**src/rtl/game_pkg.sv**
```systemverilog
// game_pkg: key byte codes, decoded-key bundle and FSM state types shared by the
// terminal game serial input path.
package game_pkg;
    localparam logic [7:0] KEY_W      = 8'h77;
    localparam logic [7:0] KEY_S      = 8'h73;
    localparam logic [7:0] KEY_A      = 8'h61;
    localparam logic [7:0] KEY_D      = 8'h64;
    localparam logic [7:0] KEY_SPACE  = 8'h20;
    localparam logic [7:0] KEY_CR     = 8'h0D;
    localparam logic [7:0] KEY_ESC    = 8'h1B;
    localparam logic [7:0] KEY_LBRACK = 8'h5B;
    localparam logic [7:0] CSI_UP     = 8'h41;
    localparam logic [7:0] CSI_DOWN   = 8'h42;
    localparam logic [7:0] CSI_RIGHT  = 8'h43;
    localparam logic [7:0] CSI_LEFT   = 8'h44;

    typedef struct packed {
        logic up;
        logic down;
        logic left;
        logic right;
        logic center;
    } keys_t;

    typedef enum logic [1:0] {D_IDLE, D_ESC, D_CSI} dec_state_e;
    typedef enum logic [2:0] {ARM, IDLE, START, DATA, STOP} rx_state_e;

    // Setting bit 5 folds upper-case ASCII letters onto lower case.
    function automatic keys_t wasd_keys(input logic [7:0] b);
        keys_t k;
        logic [7:0] l;
        l = b | 8'h20;
        k.up     = l == KEY_W;
        k.down   = l == KEY_S;
        k.left   = l == KEY_A;
        k.right  = l == KEY_D;
        k.center = b == KEY_SPACE || b == KEY_CR;
        return k;
    endfunction

    function automatic keys_t csi_keys(input logic [7:0] b);
        keys_t k;
        k.up     = b == CSI_UP;
        k.down   = b == CSI_DOWN;
        k.left   = b == CSI_LEFT;
        k.right  = b == CSI_RIGHT;
        k.center = 1'b0;
        return k;
    endfunction
endpackage

```
**src/rtl/uart_rx_byte.sv**
```systemverilog
// uart_rx_byte: 8N1 receiver with 2-FF input synchronizer; emits one-cycle
// rx_valid / frame_err pulses and holds the last good byte.
module uart_rx_byte #(
    parameter int CLK_HZ = 100000000,
    parameter int BAUD   = 9600
) (
    input  logic       clk,
    input  logic       rst,
    input  logic       RxD,
    output logic [7:0] rx_byte,
    output logic       rx_valid,
    output logic       frame_err
);
    import game_pkg::*;
    localparam int BIT_CYC  = CLK_HZ / BAUD;
    localparam int HALF_CYC = BIT_CYC / 2;
    localparam int CW       = $clog2(BIT_CYC);
    localparam logic [CW-1:0] BIT_LAST  = CW'(BIT_CYC - 1);
    localparam logic [CW-1:0] HALF_LAST = CW'(HALF_CYC - 1);

    logic          sync1_q, sync2_q;
    rx_state_e     state_q, state_d;
    logic [CW-1:0] cnt_q, cnt_d;
    logic [2:0]    idx_q, idx_d;
    logic [7:0]    sr_q, sr_d, byte_q, byte_d;
    logic          valid_q, valid_d, ferr_q, ferr_d;

    always_ff @(posedge clk) begin
        if (rst) begin
            sync1_q <= 1'b1;
            sync2_q <= 1'b1;
            state_q <= ARM;
            cnt_q   <= '0;
            idx_q   <= '0;
            sr_q    <= '0;
            byte_q  <= '0;
            valid_q <= 1'b0;
            ferr_q  <= 1'b0;
        end else begin
            sync1_q <= RxD;
            sync2_q <= sync1_q;
            state_q <= state_d;
            cnt_q   <= cnt_d;
            idx_q   <= idx_d;
            sr_q    <= sr_d;
            byte_q  <= byte_d;
            valid_q <= valid_d;
            ferr_q  <= ferr_d;
        end
    end

    always_comb begin
        state_d = state_q;
        cnt_d   = cnt_q + 1'b1;
        idx_d   = idx_q;
        sr_d    = sr_q;
        byte_d  = byte_q;
        valid_d = 1'b0;
        ferr_d  = 1'b0;
        unique case (state_q)
            ARM: begin
                cnt_d   = '0;
                state_d = sync2_q ? IDLE : ARM;
            end
            IDLE: begin
                cnt_d   = '0;
                state_d = sync2_q ? IDLE : START;
            end
            START: if (cnt_q == HALF_LAST) begin
                cnt_d   = '0;
                idx_d   = '0;
                state_d = sync2_q ? IDLE : DATA;
            end
            DATA: if (cnt_q == BIT_LAST) begin
                cnt_d   = '0;
                sr_d    = {sync2_q, sr_q[7:1]};
                idx_d   = idx_q + 1'b1;
                state_d = idx_q == 3'd7 ? STOP : DATA;
            end
            STOP: if (cnt_q == BIT_LAST) begin
                cnt_d   = '0;
                valid_d = sync2_q;
                ferr_d  = !sync2_q;
                byte_d  = sync2_q ? sr_q : byte_q;
                state_d = sync2_q ? IDLE : ARM;
            end
            default: begin
                cnt_d   = '0;
                state_d = ARM;
            end
        endcase
    end

    assign rx_byte   = byte_q;
    assign rx_valid  = valid_q;
    assign frame_err = ferr_q;
endmodule

```
**src/rtl/uart_key_decoder.sv**
```systemverilog
// uart_key_decoder: turns received terminal bytes (WASD, space/CR, ANSI arrow
// escapes) into one-cycle movement pulses for the player-position logic.
module uart_key_decoder #(
    parameter int CLK_HZ      = 100000000,
    parameter int BAUD        = 9600,
    parameter int ESC_TIMEOUT = 1000000
) (
    input  logic       clk,
    input  logic       rst,
    input  logic       RxD,
    output logic       key_up,
    output logic       key_down,
    output logic       key_left,
    output logic       key_right,
    output logic       key_center,
    output logic [7:0] rx_byte,
    output logic       rx_valid,
    output logic       frame_err
);
    import game_pkg::*;
    localparam int TW = $clog2(ESC_TIMEOUT);
    localparam logic [TW-1:0] TO_LAST = TW'(ESC_TIMEOUT - 1);

    dec_state_e    dec_q, dec_d;
    logic [TW-1:0] to_q, to_d;
    keys_t         keys_q, keys_d;
    logic          abandon;

    uart_rx_byte #(.CLK_HZ(CLK_HZ), .BAUD(BAUD)) u_rx (
        .clk      (clk),
        .rst      (rst),
        .RxD      (RxD),
        .rx_byte  (rx_byte),
        .rx_valid (rx_valid),
        .frame_err(frame_err)
    );

    always_ff @(posedge clk) begin
        if (rst) begin
            dec_q  <= D_IDLE;
            to_q   <= '0;
            keys_q <= '0;
        end else begin
            dec_q  <= dec_d;
            to_q   <= to_d;
            keys_q <= keys_d;
        end
    end

    // A stalled or corrupted escape sequence drops back to plain key decoding.
    assign abandon = to_q == TO_LAST || frame_err;

    always_comb begin
        dec_d  = dec_q;
        to_d   = to_q;
        keys_d = '0;
        if (rx_valid) begin
            to_d   = '0;
            keys_d = dec_q == D_IDLE ? wasd_keys(rx_byte) :
                     dec_q == D_CSI  ? csi_keys(rx_byte) : '0;
            dec_d  = dec_q == D_IDLE && rx_byte == KEY_ESC    ? D_ESC :
                     dec_q == D_ESC  && rx_byte == KEY_LBRACK ? D_CSI : D_IDLE;
        end else if (dec_q != D_IDLE) begin
            to_d  = abandon ? '0 : to_q + 1'b1;
            dec_d = abandon ? D_IDLE : dec_q;
        end
    end

    assign key_up     = keys_q.up;
    assign key_down   = keys_q.down;
    assign key_left   = keys_q.left;
    assign key_right  = keys_q.right;
    assign key_center = keys_q.center;
endmodule

```
**config.mk**
```make
export PLATFORM = ihp-sg13g2
export DESIGN_NAME = uart_key_decoder
export DESIGN_NICKNAME = d
export VERILOG_FILES = /design/src/rtl/game_pkg.sv /design/src/rtl/uart_rx_byte.sv /design/src/rtl/uart_key_decoder.sv
export SDC_FILE = /design/constraint.sdc
export NUM_CORES = 1
export LEC_CHECK = 0
export ABC_AREA = 0
export BUFFER_PORTS_ARGS = -buffer_cell sg13g2_buf_2
export CAP_MARGIN = 25
export CORE_MARGIN = 18
export CORE_UTILIZATION = 50
export DETAILED_ROUTE_END_ITERATION = 6
export GPL_ROUTABILITY_DRIVEN = 0
export PLACE_DENSITY = 0.76
export SLEW_MARGIN = 40
export SYNTH_ARGS = -nofsm -noshare
export SYNTH_HDL_FRONTEND = slang
export SYNTH_SLANG_ARGS = --single-unit
```
**constraint.sdc**
```tcl
create_clock -name clk -period 2.3 [get_ports clk]
set_input_delay 0.23 -clock clk [delete_from_list [all_inputs] [get_ports clk]]
set_output_delay 0.23 -clock clk [all_outputs]
set_load 0.02 [all_outputs]
```
# Yosys cells after proc, flatten, opt, wreduce, memory -nomap -nowiden
# Cells that the tools add are included.
# classes
addsub	3
n_mul	0
div_mod_pow	0
n_lt_le_gt_ge	0
n_eq_ne	25
n_shift	0
muxes	22
bitwise	3
reduce_logical	20
# ops
op	n
$eq 8x7->1 const B	5
$eq 7x6->1 const B	4
$mux 14	2
$pmux 14 s2	1
$add 20x1->20 const B	1
$eq 20x20->1 const B	1
$mux 20	1
$mux 3	6
$pmux 3 s5	1
$add 14x1->14 const B	1
$eq 14x13->1 const B	1
$eq 14x14->1 const B	1
$mux 2	7
$mux 5	2
$reduce_and 3->1	3
$eq 8x4->1 const B	1
$eq 8x5->1 const B	1
$eq 8x6->1 const B	1
$reduce_bool 2->1	4
$eq 3x2->1 const B	2
$eq 3x3->1 const B	2
$ne 2x1->1 const B	3
$pmux 3 s2	1
$reduce_or 2->1	3
13 further kinds	18
# word_totals
regBits	67
latch_bits	0
ram_bits	0
rom_bits	0
inputBits	3
out_inout_bits	15
elab_cells	89
mem_count	0

# Logic depth before layout (Yosys ltp)
# Gate-level depths: netlist of the first run.
# depth
word_depth	5
depth_mapped	9
depth_no_buf	5

# Modules after synthesis
# From an unflattened synthesis of the first run, not the netlist that was laid out.
# unflattened
hier_cells	358
hier_area_um2	6121.7
# modules_own_cells
module	n_inst	cells_per_inst	area_each_um2	seq_area_each_um2
uart_rx_byte	1	197	3523.5	1959.6
uart_key_decoder	1	161	2598.2	1322.7

# Worst setup path after synthesis of the first run
# Ideal clock, no wire load.
# synth_timing
kind	flip-flop to flip-flop
start	register u_rx.cnt_q[0]
end	register u_rx.byte_q[4], in the netlist u_rx.rx_byte[4]
setup_ns	0.117
arrival_time_ns	1.121
required_ns	2.183
slack_ns	1.062
path_stages_with_launch	7
path_buffers	1
cell_sequence	dfrbpq_1 > nand4_1 > nor4_2 > nand4_1 > buf_4 > mux2_1 > and2_1
# synth_between
elab_chain_len	2
# synth_lines
element	line	source
from (decl)	uart_rx_byte.sv:23	logic [CW-1:0] cnt_q, cnt_d;
from (signal assigned)	uart_rx_byte.sv:43	cnt_q <= cnt_d;
$eq 14x14->1	uart_rx_byte.sv:80	STOP: if (cnt_q == BIT_LAST) begin
$reduce_and 3->1 (no source line)	--	
to (signal assigned)	uart_rx_byte.sv:46	byte_q <= byte_d;
to (decl)	uart_rx_byte.sv:25	logic [7:0] sr_q, sr_d, byte_q, byte_d;
# No other way between the ends.
# A chain may end at the register's enable or synchronous reset.

# Final worst setup path of the first run
# layout_timing
start	register u_rx.cnt_q[0]
end	register u_rx.byte_q[1], in the netlist u_rx.rx_byte[1]
# Same word-level chain as after synthesis.

==> reports/qor.csv, run 1 <==
stage;metric;value;unit
outcome;status;complete, but fails checks;
outcome;violations;fanout limit;
logic_synthesis;synth.distinct_cells;30;
worst_setup_path;crit_type;reg -> reg;
cells_and_area;antenna_cells;0;
worst_setup_path;crit_family;simple AND/OR/NAND/NOR gates;
worst_setup_path;end_kind;flop;
worst_setup_path;regToRegSetupSlack;0.77;ns
sta;hold_viol;0;
power;ir_drop;2840;uV
logic_synthesis;synth_seq_cells;67;
power;comb_power_share;3.0;%
routing;routed_wl;8760;microns
clock_network;clockBufferDepth;2;
routing;wire_per_inst;19.0;microns
die;die_h;147;microns
cells_and_area;layout-drive-gt1-share;7.79;%
logic_synthesis;synthFlopType;dfrbpq_1;
flow_run;maxCapViolCount;0;
placement;portBuffers;17;
global_routing;grt_use_metal2;15.9;%
clock_network;cts.clk_slew.worst_paths;0.03;ns
logic_synthesis;synth-seq-area-share;53.0;%
routing;dr_total_vias;2545;
clock_network;cts_resized;0;
clock_network;cts_inserted_buffers;17;
power;clkPwrFrac;34.2;%
power;power_leakage;341;nW
worst_setup_path;crit_chain;nand4_1, nor4_2, nand4_1, buf_1, mux2_1, and2_1;
global_routing;grt-ovfl-total;0;
global_routing;grt_max_degree;17;
sta;finalCriticalPeriod;1.53;ns
routing;firstDrtPassIters;4;
sta;worstMarginPinSlew;0.339;ns
worst_setup_path;critPathArrivalTime;1.75;ns
global_routing;grt_pass1_vias;2622;
die;io_pins;18;
worst_setup_path;slowest_delay;0.27;ns
sta;setup_tns;0;ns
global_routing;grt_pass1_wl;15300;microns
routing;antenna_left;0;
sta;finClkSkew;0.00417;ns
power;total_power;0.00254;W
worst_setup_path;cp.buffers_inverters;1;
sta;rsz0062_at_grt;no;
logic_synthesis;avgSynthCellArea;17.7;sq um
clock_network;hold_buffers;0;
global_routing;antenna_found_initial;0;
global_routing;use_metal3;9.74;%
worst_setup_path;crit_top_cell;nand4_1;
worst_setup_path;crit_end;u_rx.rx_byte[1];
logic_synthesis;yosysWarnings;1;
clock_network;cts.sink_count;67;
worst_setup_path;cp.required;2.52;ns
sta;holdWs;0.0613;ns
routing;drt_iter0_drc;134;
logic_synthesis;synth_cells;350;
power;p_int;0.00215;W
die;nWellTaps;0;
cells_and_area;nets;454;
cells_and_area;layout_common_cells;67 x dfrbpq_1, 67 x tiehi, 46 x nor2_1;
die;initial_utilization;50.9;%
power;p_switching;0.000390;W
sta;maxSlewViolCount;0;
die;fp.dieW;147;microns
sta;setup_viol;0;
sta;fin_crit_sh;66.7;%
clock_network;postCtsSetupBuffers;0;
placement;dp_hpwl;6730;microns
worst_setup_path;crit_start;u_rx.cnt_q[0];
sta;max-slew-margin-rel;86.5;%
clock_network;clk_latency;0.33;ns
global_routing;top_usage_layer;Metal2;
die;die_area;21700;sq um
global_routing;use_metal4;0.0214;%
cells_and_area;area_delta_synth_final;16.7;%
routing;drc;0;
die;core;12200;sq um
worst_setup_path;crit_path_start_kind;flop;
clock_network;cts_tree;built;
power;seqPwrFrac;62.9;%
worst_setup_path;r2r-start;u_rx.cnt_q[0];
worst_setup_path;reg2regPathDepth;6;
worst_setup_path;worst_path_max_delay_cell;nand4_1;
sta;drv_fanout;1;
logic_synthesis;synth_area;6190;sq um
power;swShare;15.3;%
hold_path;hold_class;in -> reg;
worst_setup_path;r2r-end;u_rx.rx_byte[1];
worst_setup_path;crit_fanout;8;
die;num_rows;29;
power;power_density;352;nW/um^2
routing;avgViaCountPerCell;5.51;
sta;fmax;652;MHz
worst_setup_path;crit_cells;6;
clock_network;cts.htree.levels;4;
clock_network;cts-root-buf;buf_4;
global_routing;track_usage;6.22;%
power groups by stage:
stage	Clock (W)	Combinational, W	Sequential, W
after detailed placement	0	0.0000731	0.00162
final	0.000869	0.0000758	0.00160
after global placement	0	0.0000723	0.00161
after CTS	0.000891	0.0000741	0.00160
after floorplan	0	0.0000600	0.00161
after global routing	0.000954	0.0000864	0.00160
final cells by class:
cell class | count | area (sq um)
clock inverter | 13 | 70.8
multi-input combinational | 254 | 2680
sequential | 67 | 3280
tie | 67 | 486
timing repair buffer | 28 | 234
fill | 629 | 4930
clock buffer | 17 | 392
inverter | 16 | 87.1
state kept, by name (all words and copies together), names as in the netlist, 2 cells and up:
register / flops
to_q: 20
u_rx.state_q: 3
u_rx.sr_q: 8
u_rx.cnt_q: 14
dec_q: 2
u_rx.rx_byte: 8
u_rx.idx_q: 3
Yosys cell counts (all sizes together), types with 5 or more instances:
cell type,number,area [sq um]
dfrbpq,67,3280
nor2,46,334
and2,22,200
xnor2,19,276
mux2,18,327
nand2,17,123
nand3,17,154
nor4,17,207
inv,16,87.1
nand4,15,163
xor2,14,203
buf,12,140
nand2b,12,109
a21oi,10,90.7
or2,10,90.7
o21ai,9,81.6
and3,6,76.2
nor3,6,54.4
nor2b,5,45.4
cells by family (layout without fill, tap and decap cells):
family	after synthesis	in the layout	share of synthesized area [%]
xor gates and xnor gates	33	33	7.74
other	1	67	0.117
AOI/OAI and AO/OA	23	23	3.54
muxes	18	18	5.27
and+or+nand+nor	180	180	26.7
DFF	67	67	53.0
buffers and inverters	28	74	3.66
metrics by stage:
| stage | worst slack (ns) | cells | instance area (sq um) | util, % |
|---|---|---|---|---|
| finish | 0.766 | 462 | 7230 | 59.5 |
| global placement | 0.830 | 432 | 6770 | 55.7 |
| detailed placement | 0.789 | 432 | 6770 | 55.7 |
| floorplan | 1.06 | 416 | 6670 | - |
| CTS | 0.777 | 462 | 7230 | 59.5 |
| global route | 0.580 | 462 | 7230 | 59.5 |
worst register-to-register path, delay by kind of cell, from the launching register on:
| family | cells | stage delay [ns] |
|---|---|---|
| and+or+nand+nor | 4 | 0.80 |
| buffers and inverters | 1 | 0.21 |
| muxes | 1 | 0.18 |
| DFF | 1 | 0.23 |
layer usage:
layer   wire length [microns]  vias up
Metal1                      -     1397
Metal4                    140        0
Metal3                   3690       37
Metal2                   4920     1111
Metal5                      0        -
how the worst min path moves through the flow:
stage          depth (start not counted)      endpoint    startpoint  slack (ns)
3_3_place_gp                           1  u_rx.sync2_q  u_rx.sync1_q        0.27
3_5_place_dp                           1  u_rx.sync2_q  u_rx.sync1_q        0.27
6_report                               2  u_rx.sync1_q           RxD        0.06
5_1_grt                                2  u_rx.sync1_q           RxD        0.02
4_1_cts                                2  u_rx.sync1_q           RxD        0.04
2_1_floorplan                          1  u_rx.sync2_q  u_rx.sync1_q        0.27
Note: power is estimated with default switching activity, not from simulation.
==> run 2: changes to the inputs <==
- PLACE_DENSITY: 0.76 -> 0.79
- clock period: 2.3 -> 1.36 ns (I/O delays scaled with it)
==> run 2 against run 1 <==
The flow still finishes with violations (fanout limit). Cell count up 3.7%. Clock skew up 0.0025 ns. Flip-flop and latch count unchanged. First-iteration DRC count up 19%. Global-route usage down 0.070 points. Sequential share of layout area down 1.2 points. Combinational power up 91%. Critical endpoint is now u_rx.rx_byte[4].
==> reports/qor.csv, run 2 (synthesis gave the netlist of run 1 again) <==
stage;metric;value;unit
routing;wire_per_inst;19.4;microns
sta;layout_setup_ws;0.00274;ns
sta;holdWs;0.286;ns
die;io_pins;18;
sta;max-slew-margin-rel;89.1;%
cells_and_area;largest_reg_flops;20;
sta;fin_crit_sh;99.8;%
power;total_power;0.00432;W
die;die_h;147;microns
clock_network;cts.clk_slew.worst_paths;0.03;ns
die;num_rows;29;
placement;place_area;6850;sq um
worst_setup_path;r2r-end;u_rx.rx_byte[4];
global_routing;grt_max_degree;17;
placement;dp_hpwl;6970;microns
hold_path;worstHoldPathCells;1;
hold_path;holdCritStartpoint;u_rx.sync1_q;
sta;finClkSkew;0.00668;ns
power;power_density;582;nW/um^2
global_routing;grt_pass1_vias;2623;
clock_network;clk_latency;0.33;ns
clock_network;clockBufferDepth;2;
routing;antenna_left;0;
worst_setup_path;crit_type;reg -> reg;
sta;drv_fanout;1;
cells_and_area;regMostFlops;to_q;
cells_and_area;layout_common_cells;67 x dfrbpq_1, 67 x tiehi, 46 x nor2_1;
clock_network;cts.htree.levels;4;
routing;routed_wl;9320;microns
global_routing;antenna_found_initial;0;
placement;pre_cts_slack;-0.000320;ns
hold_path;hold_class;reg -> reg;
routing;drt_iter0_drc;160;
sta;fmax;737;MHz
placement;portBuffers;17;
cells_and_area;finish.utilization;61.0;%
routing;wl_metal2;5350;microns
flow_run;maxCapViolCount;0;
clock_network;cts_tree;built;
sta;finalCriticalPeriod;1.36;ns
cells_and_area;layout-drive-gt1-share;9.39;%
hold_path;hold_end;u_rx.sync2_q;
cells_and_area;largest_registers;to_q x20, u_rx.cnt_q x14;
routing;top_layer_used;Metal5;
power;ir_drop;6820;uV
worst_setup_path;crit_path_start_kind;flop;
cells_and_area;antenna_cells;0;
cells_and_area;final_cell_area;7420;sq um
global_routing;grt-ovfl-total;0;
worst_setup_path;reg2regPathDepth;7;
cells_and_area;multi_input_area;2700;sq um
die;fp.dieW;147;microns
worst_setup_path;crit_fanout;8;
worst_setup_path;cp.required;1.57;ns
routing;firstDrtPassIters;4;
routing;drc;0;
sta;hold_viol;0;
sta;setup_viol;0;
die;nWellTaps;0;
clock_network;cts.sink_count;67;
die;core;12200;sq um
clock_network;cts_inserted_buffers;17;
sta;maxSlewViolCount;0;
worst_setup_path;regToRegSetupSlack;0.003;ns
outcome;status;complete, but fails checks;
sta;worstMarginPinSlew;0.273;ns
routing;dr_wl_metal3;3590;microns
global_routing;track_usage;6.15;%
cells_and_area;nets;471;
routing;wl_metal4;347;microns
cells_and_area;seqCellArea;3280;sq um
outcome;violations;fanout limit;
die;initial_utilization;50.9;%
power;power_leakage;334;nW
worst_setup_path;end_kind;flop;
die;die_area;21700;sq um
routing;avgViaCountPerCell;5.52;
cells_and_area;area_delta_synth_final;19.8;%
clock_network;cts-root-buf;buf_4;
worst_setup_path;r2r-start;u_rx.cnt_q[2];
cells_and_area;fillers;611;
routing;dr_total_vias;2643;
worst_setup_path;critPathArrivalTime;1.57;ns
global_routing;grt_pass1_wl;15100;microns
[run 2: cell types whose count changed in the layout (fill, tap and decap cells not counted)]
| cell | change |
|---|---|
| buf_4 | +2 |
| a21oi_2 | +1 |
| buf_2 | +4 |
| dlygate4sd3_1 | +2 |
| a21oi_1 | -1 |
| buf_1 | +9 |
| nor4_2 | +2 |
| nor4_1 | -2 |
[run 2: repair_timing]
action | in CTS | in global routing
gates resized for setup | 0 | 4
pin swaps | 0 | 4
hold endpoints to repair | 2 | 0
endpoints found under the setup margin | 4 | 21
hold buffers | 2 | 0
setup buffers | 0 | 4
[run 2: layer usage]
| metal | vias to the layer above | GRT usage, % |
|---|---|---|
| Metal5 | - | 0 |
| Metal4 | 2 | 0 |
| Metal3 | 77 | 8.98 |
| Metal2 | 1135 | 16.6 |
| Metal1 | 1429 | - |
[run 2: worst max-delay path by stage]
stage                 endpoint  slack, ns  cells past startpoint     startpoint
5_1_grt        u_rx.rx_byte[2]      -0.09                      7  u_rx.cnt_q[2]
2_1_floorplan  u_rx.rx_byte[4]       0.12                      6  u_rx.cnt_q[0]
6_report       u_rx.rx_byte[4]      0.003                      7  u_rx.cnt_q[2]
3_5_place_dp      u_rx.sr_q[2]    -0.0003                      6  u_rx.cnt_q[2]
3_3_place_gp   u_rx.state_q[0]       0.06                      5  u_rx.cnt_q[9]
4_1_cts           u_rx.sr_q[2]     -0.009                      6  u_rx.cnt_q[2]
[run 2: power breakdown]
| group | switching (W) | total, W | internal, W |
|---|---|---|---|
| Combinational | 0.0000933 | 0.000145 | 0.0000514 |
| Clock | 0.000558 | 0.00147 | 0.000913 |
| Sequential | 0.0000162 | 0.00270 | 0.00269 |
[run 2: cell type report]
class	count	share of cell area, %
tie cells	67	6.55
multi-input cells	254	36.4
clock buffers	17	5.28
inverters	16	1.17
clock inverters	13	0.954
repair buffers	45	5.36
flip-flops and latches	67	44.2
[run 2: critical path, cell delays in order (launching register included)]
cell and delay, ns:
dfrbpq_1 0.23, nand4_1 0.14, buf_4 0.12, nor4_2 0.14, nand4_1 0.21, buf_4 0.16, mux2_1 0.14, and2_1 0.09
[run 2: through the flow]
stage	std cells	TNS (ns)
floorplan	416	0
global placement	443	0
detailed placement	443	-0.000320
CTS	475	-0.0150
global route	479	-0.755
finish	479	0
